===== src/rtl/axi4_burst_addr_gen.sv =====
// Per-beat AXI4 address sequencer: takes one AR/AW request and presents len+1 beats
// with address, byte-lane strobe, ID, user, LAST and an illegal-burst error flag.
module axi4_burst_addr_gen #(
    parameter int ADDR_BITS       = 32,
    parameter int LOG2_DATA_BYTES = 3,
    parameter int ID_BITS         = 5,
    parameter int USER_BITS       = 1
) (
    input  logic                            i_clk,
    input  logic                            i_rst,
    input  logic                            i_req_valid,
    output logic                            o_req_ready,
    input  logic [ADDR_BITS-1:0]            i_req_addr,
    input  logic [7:0]                      i_req_len,
    input  logic [2:0]                      i_req_size,
    input  logic [1:0]                      i_req_burst,
    input  logic [ID_BITS-1:0]              i_req_id,
    input  logic [USER_BITS-1:0]            i_req_user,
    output logic                            o_beat_valid,
    input  logic                            i_beat_ready,
    output logic [ADDR_BITS-1:0]            o_beat_addr,
    output logic [(1<<LOG2_DATA_BYTES)-1:0] o_beat_strb,
    output logic [ID_BITS-1:0]              o_beat_id,
    output logic [USER_BITS-1:0]            o_beat_user,
    output logic                            o_beat_last,
    output logic                            o_beat_err
);
    localparam int         DATA_BYTES = 1 << LOG2_DATA_BYTES;
    localparam logic [2:0] MAX_SIZE   = 3'(LOG2_DATA_BYTES);
    localparam logic [1:0] BURST_FIXED = 2'd0;
    localparam logic [1:0] BURST_INCR  = 2'd1;
    localparam logic [1:0] BURST_WRAP  = 2'd2;

    typedef enum logic {S_IDLE, S_ACTIVE} state_t;
    typedef logic [LOG2_DATA_BYTES:0] lane_t;

    state_t                 state_q, state_d;
    logic                   ready_en_q;
    logic [ADDR_BITS-1:0]   addr_q, lower_q, wsize_q;
    logic [7:0]             cnt_q;
    logic [2:0]             size_q;
    logic [1:0]             burst_q;
    logic [ID_BITS-1:0]     id_q;
    logic [USER_BITS-1:0]   user_q;
    logic                   err_q;

    // Handshakes: a transfer happens on a rising edge where valid && ready are both 1;
    // a producer never drops valid or changes payload until that edge.
    logic req_hs, beat_hs, last_beat;
    assign o_beat_valid = (state_q == S_ACTIVE);
    assign last_beat    = (cnt_q == 8'd0);
    assign beat_hs      = o_beat_valid & i_beat_ready;
    assign o_req_ready  = ready_en_q & ((state_q == S_IDLE) | (beat_hs & last_beat));
    assign req_hs       = i_req_valid & o_req_ready;

    // Request decode, used only on the accepting edge.
    logic [2:0]           req_size_eff;
    logic [ADDR_BITS-1:0] req_bytes, req_aligned, req_wsize, req_lower;
    logic [ADDR_BITS:0]   req_end;
    logic                 wrap_len_ok, page_cross, req_err;

    assign req_size_eff = (i_req_size > MAX_SIZE) ? MAX_SIZE : i_req_size;
    assign req_bytes    = ADDR_BITS'(1) << req_size_eff;
    assign req_aligned  = i_req_addr & ~(req_bytes - ADDR_BITS'(1));
    assign req_wsize    = (ADDR_BITS'(i_req_len) + ADDR_BITS'(1)) << req_size_eff;
    assign req_lower    = i_req_addr & ~(req_wsize - ADDR_BITS'(1));
    // One extra bit so a burst running off the top of the address space counts as a page cross.
    assign req_end      = {1'b0, req_aligned} + {1'b0, req_wsize} - (ADDR_BITS+1)'(1);
    assign page_cross   = (req_end >> 12) != ({1'b0, i_req_addr} >> 12);
    assign wrap_len_ok  = (i_req_len == 8'd1) | (i_req_len == 8'd3) |
                          (i_req_len == 8'd7) | (i_req_len == 8'd15);
    assign req_err      = (i_req_size > MAX_SIZE) | (i_req_burst == 2'd3) |
                          ((i_req_burst == BURST_WRAP) &
                           (!wrap_len_ok | ((i_req_addr & (req_bytes - ADDR_BITS'(1))) != '0))) |
                          ((i_req_burst == BURST_INCR) & page_cross);

    // Per-beat address stepping; the reserved burst type steps like INCR.
    logic [ADDR_BITS-1:0] beat_bytes, beat_aligned, wrap_inc, next_addr;
    assign beat_bytes   = ADDR_BITS'(1) << size_q;
    assign beat_aligned = addr_q & ~(beat_bytes - ADDR_BITS'(1));
    assign wrap_inc     = addr_q + beat_bytes;

    always_comb begin
        next_addr = beat_aligned + beat_bytes;
        case (burst_q)
            BURST_FIXED: next_addr = addr_q;
            BURST_WRAP:  next_addr = (wrap_inc == lower_q + wsize_q) ? lower_q : wrap_inc;
            default:     next_addr = beat_aligned + beat_bytes;
        endcase
    end

    lane_t lane_lo, lane_hi;
    assign lane_lo = {1'b0, addr_q[LOG2_DATA_BYTES-1:0]};
    assign lane_hi = {1'b0, beat_aligned[LOG2_DATA_BYTES-1:0]} +
                     beat_bytes[LOG2_DATA_BYTES:0] - lane_t'(1);

    always_comb begin
        o_beat_strb = '0;
        for (int i = 0; i < DATA_BYTES; i++) begin
            o_beat_strb[i] = o_beat_valid & (lane_t'(i) >= lane_lo) & (lane_t'(i) <= lane_hi);
        end
    end

    assign o_beat_addr = addr_q;
    assign o_beat_id   = id_q;
    assign o_beat_user = user_q;
    assign o_beat_err  = err_q;
    assign o_beat_last = o_beat_valid & last_beat;

    always_comb begin
        state_d = state_q;
        case (state_q)
            S_IDLE:   if (req_hs) state_d = S_ACTIVE;
            S_ACTIVE: if (beat_hs && last_beat) state_d = req_hs ? S_ACTIVE : S_IDLE;
            default:  state_d = S_IDLE;
        endcase
    end

    always_ff @(posedge i_clk or posedge i_rst) begin
        if (i_rst) state_q <= S_IDLE;
        else       state_q <= state_d;
    end

    always_ff @(posedge i_clk or posedge i_rst) begin
        if (i_rst) begin
            ready_en_q <= 1'b0;
            addr_q     <= '0;
            lower_q    <= '0;
            wsize_q    <= '0;
            cnt_q      <= '0;
            size_q     <= '0;
            burst_q    <= '0;
            id_q       <= '0;
            user_q     <= '0;
            err_q      <= 1'b0;
        end else begin
            ready_en_q <= 1'b1;
            if (req_hs) begin
                addr_q  <= i_req_addr;
                lower_q <= req_lower;
                wsize_q <= req_wsize;
                cnt_q   <= i_req_len;
                size_q  <= req_size_eff;
                burst_q <= i_req_burst;
                id_q    <= i_req_id;
                user_q  <= i_req_user;
                err_q   <= req_err;
            end else if (beat_hs) begin
                addr_q <= next_addr;
                cnt_q  <= cnt_q - 8'd1;
            end
        end
    end
endmodule


===== config.mk =====
export PLATFORM = asap7
export DESIGN_NAME = axi4_burst_addr_gen
export DESIGN_NICKNAME = d
export VERILOG_FILES = /design/src/rtl/axi4_burst_addr_gen.sv
export SDC_FILE = /design/constraint.sdc
export NUM_CORES = 1
export LEC_CHECK = 0
export ABC_AREA = 1
export BUFFER_PORTS_ARGS = -buffer_cell BUFx2_ASAP7_75t_R
export CAP_MARGIN = 40
export CORE_MARGIN = 1
export CORE_UTILIZATION = 55
export CORNER = BC
export CTS_CLUSTER_SIZE = 16
export DETAILED_ROUTE_END_ITERATION = 10
export PLACE_DENSITY = 0.79
export SYNTH_ARGS = -nofsm -noshare
export SYNTH_HDL_FRONTEND = slang
export SYNTH_SLANG_ARGS = --single-unit

===== constraint.sdc =====
# times in ps, capacitances in fF
create_clock -name i_clk -period 390 [get_ports i_clk]
set_input_delay 58.5 -clock i_clk [delete_from_list [all_inputs] [get_ports i_clk]]
set_output_delay 58.5 -clock i_clk [all_outputs]
set_load 5 [all_outputs]

# --- Word level (Yosys, flattened, before mapping) ---
# Index checks and enable logic that the tools add are counted.
op_classes:
  bitwise_logic: 38
  n_mux: 10
  reduce_logical: 7
  add_sub_neg: 12
  shift: 3
  n_eq_ne: 11
  magnitude_cmp: 16
op_table:
  columns: ["cell", "n"]
  rows:
  - ["32-bit AND", 4]
  - ["32-bit adder", 3]
  - ["32-bit two-way mux", 3]
  - ["32-bit inverter", 3]
  - ["32-bit by 1-bit subtractor with 32-bit output (second input constant)", 3]
  - ["32-bit one-hot mux with 2 select lines", 1]
  - ["1-bit by 3-bit << shifter with 32-bit output (first input constant)", 2]
  - ["32-bit by 32-bit adder with 33-bit output", 1]
  - ["33-bit by 1-bit subtractor with 33-bit output (second input constant)", 1]
  - ["32-bit equality test", 1]
  - ["32-bit nonzero test", 1]
  - ["9-bit by 3-bit << shifter with 32-bit output", 1]
  - ["1-bit AND", 22]
  - ["21-bit by 20-bit != test with 1-bit output", 1]
  - ["3-bit by 4-bit less-or-equal comparator with 1-bit output (first input constant)", 4]
  - ["8-bit two-way mux", 2]
  - ["3-bit greater-or-equal comparator (first input constant)", 4]
  - ["8-bit by 1-bit adder with 9-bit output (second input constant)", 1]
  - ["8-bit by 1-bit equality test with 1-bit output (second input constant)", 1]
  - ["8-bit by 2-bit equality test with 1-bit output (second input constant)", 1]
  - ["8-bit by 3-bit equality test with 1-bit output (second input constant)", 1]
  - ["8-bit by 4-bit equality test with 1-bit output (second input constant)", 1]
  - ["2-bit by 4-bit less-or-equal comparator with 1-bit output (first input constant)", 2]
  - ["8-bit zero test", 1]
  - ["other kinds (20)", 32]
word_totals:
  output_inout_bits: 50
  word_cells: 108
  in_bits: 55
  reg_bits: 118

# --- Logic depth before layout (Yosys ltp) ---
# Gate-level depths: netlist of run 1.
logic_depth:
  word_depth: 11
  mapped_depth: 22

# --- Worst setup path after synthesis of run 1 ---
# OpenSTA, ideal clock, no wires.
synth_path:
  path_type: "reg2reg"
  from: "register lower_q[1]"
  to: "register addr_q[26], in the netlist o_beat_addr[26]"
  setup_slack_ps: -1.7
  arrival_time_ps: 376.5
  n_path_buf: 0
  period_less_slack_ps: 391.7
  t_required_ps: 374.8
  stages_incl_launch_ff: 20
  path_cell_list: "DFFASRHQNx1 INVx1 FAx1 INVx1 NAND2x1 AOI21x1 NAND2x1 AOI21x1 OAI21x1 XOR2x2 NOR2x1 OAI21x1 NOR2x1 NAND2x2 NOR3x2 NAND2x2 INVx4 NAND2x1 NAND2x1 AOI21x1"
synth_via:
  elab_chain_len: 6
synth_lines:
  columns: ["element", "line", "rtl"]
  rows:
  - ["from (decl)", "39", "logic [ADDR_BITS-1:0] addr_q, lower_q, wsize_q;"]
  - ["from (signal assigned)", "140", "lower_q <= req_lower;"]
  - ["32-bit adder", "87", "BURST_WRAP: next_addr = (wrap_inc == lower_q + wsize_q) ? lower_q : wrap_inc;"]
  - ["32-bit equality test", "87", null]
  - ["32-bit two-way mux", "87", null]
  - ["32-bit one-hot mux with 2 select lines", "85", "case (burst_q)"]
  - ["32-bit two-way mux", "148", "end else if (beat_hs) begin"]
  - ["32-bit two-way mux", "138", "if (req_hs) begin"]
  - ["to (signal assigned)", "139", "addr_q <= i_req_addr;"]
  - ["to (signal assigned)", "149", "addr_q <= next_addr;"]
  - ["to (decl)", "39", null]
# Every way passes these cells. The select of a mux whose other input is x is not followed.
# A chain may end at the register's enable or synchronous reset.

# --- Worst setup path after layout of run 1 ---
layout_path:
  from: "register size_q[1]"
  to: "register addr_q[15], in the netlist o_beat_addr[15]"
layout_via:
  elab_chain_len: 8
  word_cells_on_any_way: 11
  classes_between: "3 x add/sub; 1 x eq/ne; 1 x shift; 4 x mux; 2 x bitwise"
layout_lines:
  columns: ["element", "line", "rtl"]
  rows:
  - ["from (decl)", "41", "logic [2:0] size_q;"]
  - ["from (signal assigned)", "143", "size_q <= req_size_eff;"]
  - ["1-bit by 3-bit << shifter with 32-bit output *", "79", "assign beat_bytes = ADDR_BITS'(1) << size_q;"]
  - ["32-bit by 1-bit subtractor with 32-bit output", "80", "assign beat_aligned = addr_q & ~(beat_bytes - ADDR_BITS'(1));"]
  - ["32-bit inverter", "80", null]
  - ["32-bit AND", "80", null]
  - ["32-bit adder", "88", "default: next_addr = beat_aligned + beat_bytes;"]
  - ["32-bit one-hot mux with 2 select lines *", "85", null]
  - ["32-bit two-way mux *", "148", null]
  - ["32-bit two-way mux *", "138", null]
# Every way passes the cells marked *; elsewhere a longest branch is shown, timed or not. The select of a mux whose other input is x is not followed.

==> out/metrics.yaml, run 1 <==
placed_design:
  gp_congestion: 0.6387
  portBuffers: 104
  hpwlAfterDp_mm: 3.134
cts:
  cts_sinks: 97
  cts_buffers: 9
  cts_root_buffer: "BUFx4"
  htree_num_levels: 3
  tritoncts: "done"
  clk_latency_ps: 53
  clk_pin_slew_ps: 25
  clk_path_buf_depth: 2
floorplan:
  start_util_pct: 55.70
  die_w_um: 19.74
  pin_count: 105
  rows: 65
  die_height_um: 19.74
  design.die.area_um2: 389.7
  core_um2: 310.8
sta:
  fin_setup_tns_ps: -0.3640
  skew_ps: 5.269
  worstMarginPinSlew_ps: 219.0
  min_period_ps: 390.4
  timing.final.hold_violations: 0
  finalSetupViolCount: 1
  maxSlewHeadroom_pct: 31.56
  drv_slew: 0
  postLayoutSetupSlackWorst_ps: -0.3640
  rsz0062_at_grt: "true"
  worst_hold_slack_ps: 15.78
  timing.fmax_ghz: 2.562
  fin_crit_sh_pct: 100.1
drt:
  routed_wirelength_mm: 3.961
  wl_per_cell_um: 2.100
  drt-m2-wl_mm: 1.350
  vias_per_cell: 7.067
  wl_m3_mm: 2.085
  vias: 13330
  wl_m4_um: 423
  detail-route-antenna-nets: 0
  dr.pass1.iters: 4
  drt_iter0_markers: 192
  drc_errors: 0
flow_run:
  cap_violations: 0
run_status:
  status: "finished, violations left"
  violations: "negative setup slack"
setup_path:
  startpoint_type: "flop"
  cp-end-kind: "flop"
  arrival_ps: 438
  crit_fanout: 7
  critPathRequiredTime_ps: 438
  r2r_slack_ps: -0.4
  criticalPathCategory: "reg2reg"
synth:
  yosysSeqAreaShare_pct: 21.24
  async_flop_share_pct: 100.0
  yosysUniqueCellTypes: 43
  synthCells: 1481
  ys.flop_type: "DFFASRHQNx1"
  syn_area_um2: 173.1
  syn_avg_cell_area_um2: 0.1169
  ys_ff_latch: 97
  yosys_warnings: 1
global_route:
  grt_pass1_vias: 11990
  grt_max_degree: 85
  grt_pass1_wl_mm: 5.989
  grt-ovfl-total: 0
  grtUsageTotal_pct: 11.99
final_layout:
  drive_gt1_share_pct: 28.64
  area_delta_synth_final_pct: 14.64
  finalNetCount: 1807
  diodes: 0
  post-route-util_pct: 63.85
worst_hold_path:
  min_path_type: "in2reg"
power:
  peakVddDrop_mv: 6.816
  p_per_area_nw_per_um2: 23900
  p_leak_nw: 118.8
-- area by class of cell --
| type | count | area (um^2) |
|---|---|---|
| Tie cell | 98 | 4.287 |
| Fill cell | 1622 | 112.4 |
| Tap cell | 130 | 3.791 |
| Clock buffer | 9 | 0.9185 |
| Multi-Input combinational cell | 1089 | 120.9 |
| Clock inverter | 7 | 0.9331 |
| Sequential cell | 97 | 36.77 |
| Timing Repair Buffer | 243 | 21.23 |
| Inverter | 213 | 9.608 |
-- cells by family (layout without fill, tap and decap cells) --
logic type | after synthesis | after routing | synth area share (%)
AOI/OAI and AO/OA | 375 | 375 | 24.14
xor gates and xnor gates | 99 | 99 | 9.187
adders and majority gates | 1 | 1 | 0.1179
buffers and inverters | 294 | 472 | 9.533
DFF | 97 | 97 | 21.24
other | 1 | 98 | 0.02526
and+or+nand+nor | 614 | 614 | 35.76
-- flip-flops by register name, summed over array words and instances (netlist names) --
register	count
lower_q	32
size_q	2
o_beat_valid	1
o_beat_err	1
o_beat_user	1
cnt_q	8
o_beat_addr	32
o_beat_id	5
wsize_q	12
ready_en_q	1
burst_q	2
-- Yosys cell counts, types with 3 or more instances --
cell type / instances / share of area, %
AO221x1: 8 / 0.67
BUFx6f: 4 / 0.34
NOR3x1: 16 / 1.5
AND3x1: 38 / 1.9
NAND3x1: 75 / 6.9
NOR2x1: 245 / 12
DFFASRHQNx1: 97 / 21
XOR2x2: 76 / 7.0
OR4x1: 3 / 0.18
NAND2x1: 162 / 8.2
XNOR2x2: 21 / 1.9
BUFx3: 7 / 0.35
AO21x1: 63 / 3.2
BUFx12f: 3 / 0.45
OAI21x1: 125 / 8.4
BUFx2: 64 / 2.7
NAND2x2: 11 / 0.93
AOI21x1: 116 / 7.8
AND4x1: 8 / 0.47
AND2x2: 47 / 2.4
OA21x2: 42 / 2.5
OA211x2: 8 / 0.54
INVx2: 7 / 0.24
INVx1: 203 / 5.1
AO32x1: 5 / 0.34
-- cell usage in the layout, fill, tap and decap left out, types with 2 or more instances in the layout --
cell type | netlist | layout
BUFx6f | 4 | 19
AND3x1 | 38 | 37
AO21x1 | 63 | 63
AO221x1 | 8 | 8
BUFx2 | 64 | 104
OA21x2 | 42 | 42
OAI22x1 | 2 | 2
XOR2x1 | 2 | 2
NOR2x1 | 245 | 241
OR2x2 | 2 | 2
NAND3x2 | 2 | 6
AOI21x1 | 116 | 116
NAND2x1 | 162 | 156
TIEHIx1 | 1 | 98
NOR3x1 | 16 | 16
BUFx3 | 7 | 118
OAI21x1 | 125 | 125
INVx5 | 0 | 5
AND2x2 | 47 | 47
OR4x1 | 3 | 3
AOI22x1 | 2 | 2
NAND2x2 | 11 | 17
AO32x1 | 5 | 5
BUFx4 | 1 | 9
OA211x2 | 8 | 8
DFFASRHQNx1 | 97 | 97
XNOR2x2 | 21 | 21
INVx3 | 2 | 3
AND4x1 | 8 | 8
AOI211x1 | 2 | 2
XOR2x2 | 76 | 76
INVx2 | 7 | 13
NAND3x1 | 75 | 71
NOR2x2 | 2 | 6
INVx1 | 203 | 197
-- worst max-delay path: stages (launching register included) --
cell         delay [ps]
DFFASRHQNx1          61
BUFx6f               22
OAI21x1              11
NAND2x1              15
NOR2x1               11
AOI21x1              20
NOR2x1               21
BUFx3                20
XOR2x2               24
NAND2x2              10
AOI21x1               8
NAND2x1               9
NOR2x1               11
NAND2x1              13
NOR2x1               13
NAND2x2              16
INVx1                13
NAND2x2              21
BUFx6f               21
OAI21x1               9
NAND3x1              17
AOI21x1              11
-- timing repair --
| item | in CTS | in global routing |
|---|---|---|
| pin swaps | 0 | 43 |
| resized for setup | 1 | 31 |
| hold buffers | 0 | 0 |
| setup endpoints to repair | 16 | 29 |
| setup buffers | 0 | 72 |
| cloned | 0 | 4 |
-- metal layers --
| layer | track usage [%] | up-vias |
|---|---|---|
| M7 | 0 | - |
| M6 | 0 | 0 |
| M5 | 2.505 | 2 |
| M4 | 2.026 | 101 |
| M3 | 26.12 | 802 |
| M2 | 27.14 | 7266 |
| M1 | - | 5157 |
-- metrics by stage --
| step | instance area (um^2) | worst slack, ps | instances | power (mW) |
|---|---|---|---|---|
| after floorplan | 177.4 | 0.4202 | 1578 | 3.865 |
| after global placement | 188.3 | 8.123 | 1794 | 4.245 |
| after detailed placement | 188.3 | 1.722 | 1794 | 4.283 |
| after CTS | 190.2 | 1.106 | 1810 | 4.505 |
| after global routing | 198.5 | -7.771 | 1886 | 4.896 |
| final | 198.5 | -0.3640 | 1886 | 4.743 |
-- path summary, 6_finish.rpt --
check | start | endpoint | depth (start not counted)
setup / recovery | size_q[1] | o_beat_addr[15] | 21
hold / removal | i_req_id[3] | o_beat_id[3] | 2
setup reg to reg | size_q[1] | o_beat_addr[15] | 21
hold reg to reg | o_beat_err | o_beat_err | 3
max in group asynchronous | i_rst | lower_q[7] | 3
min in group asynchronous | i_rst | o_beat_id[4] | 2
-- power by group --
group	internal [mW]	switching, mW	total (mW)
logic	1.57	2.10	3.68
clock network	0.0713	0.153	0.224
registers	0.623	0.220	0.843
total	2.27	2.47	4.74
(Power assumes the default switching activity.)
==> run 2, diff against run 1 <==
--- a/config.mk
+++ b/config.mk
@@ -13,7 +13,7 @@
 export CORNER = BC
 export CTS_CLUSTER_SIZE = 16
 export DETAILED_ROUTE_END_ITERATION = 10
-export PLACE_DENSITY = 0.79
+export PLACE_DENSITY = 0.89
 export SYNTH_ARGS = -nofsm -noshare
 export SYNTH_HDL_FRONTEND = slang
 export SYNTH_SLANG_ARGS = --single-unit
==> out/metrics.yaml, run 2 (same netlist as run 1, synthesis figures left out) <==
run_status:
  status: "finished, violations left"
  violations: "negative setup slack"
floorplan:
  design.die.area_um2: 389.7
  core_um2: 310.8
  pin_count: 105
  rows: 65
  start_util_pct: 55.70
  die_w_um: 19.74
  die_height_um: 19.74
flow_run:
  cap_violations: 0
global_route:
  grtUsageTotal_pct: 12.05
  grt_pass1_wl_mm: 6.012
  grt-ovfl-total: 0
  grt_max_degree: 85
  grt_pass1_vias: 12290
setup_path:
  arrival_ps: 431
  cpMaxStageDelayCell: "DFFASRHQNx1"
  worstPathCellList: "BUFx3 > XNOR2x2 > NOR2x2 > NAND2x1 > NOR2x1 > OAI21x1 > AOI21x1 > AOI21x1 > OAI21x1 > NAND2x1 > NAND2x1 > NOR2x1 > NAND2x2 > NOR3x2 > BUFx6f > NAND3x1 > NAND3x1 > AOI21x1"
  r2r_slack_ps: -1
  criticalPathCategory: "reg2reg"
  cp-end-kind: "flop"
  cpPeakStageDelay_ps: 53
  crit_fanout: 11
  critPathRequiredTime_ps: 429
  startpoint_type: "flop"
placed_design:
  portBuffers: 104
  gp_congestion: 0.6259
  dp_slack_ps: -11.09
  place_inst: 1784
  placed_cell_area_um2: 187.1
  hpwlAfterDp_mm: 3.126
drt:
  vias_per_cell: 7.256
  wl_m4_um: 462
  vias: 13510
  routed_wirelength_mm: 3.956
  wl_m3_mm: 2.069
  drt_iter0_markers: 290
  drc_errors: 0
  dr.pass1.iters: 4
  wl_per_cell_um: 2.125
  detail-route-antenna-nets: 0
  drt-m2-wl_mm: 1.276
final_layout:
  area_delta_synth_final_pct: 13.36
  final_cell_mix: "241 x NOR2x1, 200 x INVx1, 157 x NAND2x1, 125 x OAI21x1, 116 x AOI21x1"
  regArea_um2: 36.77
  postLayoutCellArea_um2: 196.3
  multiInputGateArea_um2: 120.8
  drive_gt1_share_pct: 27.37
  diodes: 0
  layout_commonest_cell: "NOR2x1"
  instances_no_fill: 1862
  finalNetCount: 1783
  fill_cells: 1463
worst_hold_path:
  min_path_type: "in2reg"
sta:
  worstMarginPinSlew_ps: 189.1
  rsz0062_at_grt: "true"
  timing.fmax_ghz: 2.554
  drv_slew: 0
  maxSlewHeadroom_pct: 40.91
  min_period_ps: 391.5
  skew_ps: 5.156
  finalSetupViolCount: 8
  timing.final.hold_violations: 0
  postLayoutSetupSlackWorst_ps: -1.494
  fin_crit_sh_pct: 100.4
cts:
  cts_buffers: 9
  clk_pin_slew_ps: 26
  postCtsHoldBufs: 0
  clk_path_buf_depth: 2
  htree_num_levels: 3
  cts_root_buffer: "BUFx4"
  cts_sinks: 97
  clk_latency_ps: 54
  tritoncts: "done"
power:
  peakVddDrop_mv: 7.386
  p_per_area_nw_per_um2: 24020
  p_leak_nw: 115.0
  power_mw: 4.715
[run 2: cell count changes in the layout (fill, tap and decap cells not counted), sizes merged]
cell / before / now
CKINVDC: 1 / 3
INV: 219 / 217
BUF: 252 / 228
[run 2: cell type report]
class,count,area share [%]
inverter,213,4.888
tap,130,1.932
tie,98,2.184
multi-input combinational,1089,61.53
clock buffer,9,0.4680
timing repair buffer,219,9.554
clock inverter,7,0.7132
sequential,97,18.74
[run 2: critical path, delay by kind of cell (launching register included)]
kind,cells,cell delay [ps]
AO/OA/AOI/OAI,5,94
buffers and inverters,2,43
AND/OR/NAND/NOR,10,145
flip-flops,1,53
XOR/XNOR,1,34
[run 2: metal layers]
metal  track usage (%)  part of all wire (%)  up-vias
M7                   0                     0        -
M5               3.389                   3.6        2
M6                   0                  0.13        0
M3               26.14                    52      907
M4               2.318                    12      132
M2               26.38                    32     7360
M1                   -                     -     5109
[run 2: stage by stage]
stage	hold WS (ps)	TNS [ps]	util, %
floorplan	50.47	0	-
global placement	48.85	-47.35	60.10
detailed placement	48.56	-230.2	60.21
CTS	12.05	0	61.37
global route	10.77	-123.5	63.14
finish	13.13	-6.950	63.14
[run 2: power breakdown]
group | switching, mW | internal, mW
Clock | 0.162 | 0.0741
Sequential | 0.228 | 0.623
Combinational | 2.10 | 1.53
[run 2: path summary, 6_finish.rpt]
check / from / depth (start not counted) / to
worst max-delay path: lower_q[11] / 18 / o_beat_addr[22]
worst min-delay path: i_req_user / 2 / o_beat_user
worst max register to register: lower_q[11] / 18 / o_beat_addr[22]
worst min register to register: o_beat_err / 3 / o_beat_err
max in group asynchronous: i_rst / 3 / lower_q[25]
min in group asynchronous: i_rst / 2 / o_beat_user
[run 2: what timing repair did]
item | 4_1_cts | 5_1_grt
hold endpoints to repair | 0 | 0
pin swaps | 1 | 27
setup buffers | 12 | 48
gates cloned | 0 | 2
endpoints found under the setup margin | 29 | 29
gates resized for setup | 2 | 21
==> run 3, diff against run 2 <==
==> constraint.sdc (replaced) <==
# times in ps, capacitances in fF
create_clock -name i_clk -period 390 [get_ports i_clk]
set_input_delay 78 -clock i_clk [delete_from_list [all_inputs] [get_ports i_clk]]
set_output_delay 78 -clock i_clk [all_outputs]
set_load 5 [all_outputs]
==> out/metrics.yaml, run 3 (same netlist as run 1, synthesis figures left out) <==
power:
  power.share.clock_pct: 5.1
  p_per_area_nw_per_um2: 23740
  p_seq_share_pct: 18.4
  switching_share_pct: 52.66
  internal-power_mw: 2.177
  p_switching_mw: 2.421
  peakVddDrop_mv: 6.975
  power_mw: 4.598
  combPwrFrac_pct: 76.5
  p_leak_nw: 112.9
cts:
  clk_latency_ps: 54
  tritoncts: "done"
  clk_path_buf_depth: 2
  htree_num_levels: 3
  cts_buffers: 9
  cts_root_buffer: "BUFx4"
  cts_sinks: 97
  clk_pin_slew_ps: 24
setup_path:
  cpPeakStageDelay_ps: 56
  path_common_cell: "NAND3x1"
  arrival_ps: 425
  cpMaxStageDelayCell: "DFFASRHQNx1"
  r2r_start: "size_q[1]"
  cp-end-kind: "flop"
  cp-startpoint: "size_q[1]"
  criticalPathCategory: "reg2reg"
  worstPathCellList: "BUFx3 > NOR2x2 > NAND2x2 > NOR2x1 > NAND2x1 > OAI21x1 > BUFx6f > NAND3x1 > XOR2x2 > XNOR2x2 > INVx1 > NOR3x1 > NAND2x2 > NOR3x2 > BUFx12f > NAND3x1 > NAND3x1 > AOI21x1"
  critPathRequiredTime_ps: 429
  cp_top_family: "simple AND/OR/NAND/NOR gates"
  cp_num_buf_inv: 4
  startpoint_type: "flop"
  crit_fanout: 15
final_layout:
  diodes: 0
  layout_commonest_cell: "NOR2x1"
  finalNetCount: 1763
  final_cell_mix: "245 x NOR2x1, 201 x INVx1, 160 x NAND2x1, 125 x OAI21x1, 116 x AOI21x1"
  drive_gt1_share_pct: 25.93
  area_delta_synth_final_pct: 11.88
placed_design:
  hpwlAfterDp_mm: 3.106
  portBuffers: 104
  gp_congestion: 0.6346
drt:
  detail-route-antenna-nets: 0
  wl_per_cell_um: 2.082
  vias_per_cell: 7.140
  dr.pass1.iters: 4
  drc_errors: 0
  drt_iter0_markers: 223
  routed_wirelength_mm: 3.835
  vias: 13150
sta:
  worst_hold_slack_ps: 34.36
  min_period_ps: 385.9
  skew_ps: 4.367
  finalSetupViolCount: 0
  worstMarginPinSlew_ps: 149.7
  timing.fmax_ghz: 2.591
  drv_slew: 0
  maxSlewHeadroom_pct: 53.22
  rsz0062_at_grt: "true"
  fin_setup_tns_ps: 0
  fin_crit_sh_pct: 98.96
  timing.final.hold_violations: 0
floorplan:
  die_height_um: 19.74
  design.die.area_um2: 389.7
  start_util_pct: 55.70
  pin_count: 105
  rows: 65
  die_w_um: 19.74
  core_um2: 310.8
worst_hold_path:
  worst_hold_startpoint: "i_req_user"
  min_path_type: "in2reg"
global_route:
  grt_max_degree: 85
  grt_pass1_wl_mm: 5.934
  grt_pass1_vias: 12010
  grt-ovfl-total: 0
  grtUsageTotal_pct: 11.88
flow_run:
  cap_violations: 0
run_status:
  status: "completed"
==> run 3: final timing paths <==
check / cells after the start / slack (ps) / end
max in group asynchronous: 3 / 262 / lower_q[29]
min in group asynchronous: 2 / 42 / o_beat_id[3]
max: 18 / 4 / o_beat_addr[13]
min: 2 / 34 / o_beat_user
max reg2reg: 18 / 4 / o_beat_addr[13]
min reg2reg: 3 / 50 / o_beat_err
==> run 3: what timing repair did <==
item                       4_1_cts  5_1_grt
setup buffers                   14       25
gates resized for setup          2       11
pin swaps                        1       15
setup endpoints to repair       29       29
hold buffers                     0        0
cloned                           0        2
==> run 3: cell type report <==
class | count | area (um^2)
Clock buffer | 10 | 1.152
Sequential cell | 97 | 36.77
Tie cell | 98 | 4.287
Multi-Input combinational cell | 1089 | 120.1
Clock inverter | 6 | 0.9914
Fill cell | 1492 | 117.1
Timing Repair Buffer | 199 | 17.09
Inverter | 213 | 9.550
Tap cell | 130 | 3.791
==> run 3: metal layers <==
layer  global-route usage, %  vias to the layer above  wire length [um]
M1                         -                     5071                 -
M2                     26.18                     7175              1274
M3                     26.02                      794              2019
M4                     2.328                      108               423
M5                     2.663                        2               113
M6                         0                        2                 0
M7                    0.1020                        -                 3
==> run 3: power groups by stage <==
stage               registers (mW)  logic [mW]  clock network, mW
floorplan                    0.770        3.10                  0
CTS                          0.856        3.43              0.235
finish                       0.846        3.52              0.234
global route                 0.860        3.64              0.245
global placement             0.879        3.32                  0
detailed placement           0.884        3.36                  0
==> run 3: metrics by stage <==
step	setup WS (ps)	cell area, um^2	instances	utilization, %
floorplan	0.4202	177.4	1578	-
global placement	-4.357	186.9	1784	60.13
detailed placement	-13.76	187.2	1785	60.23
CTS	0.5990	190.8	1815	61.39
global route	-2.183	193.7	1842	62.32
finish	4.059	193.7	1842	62.32
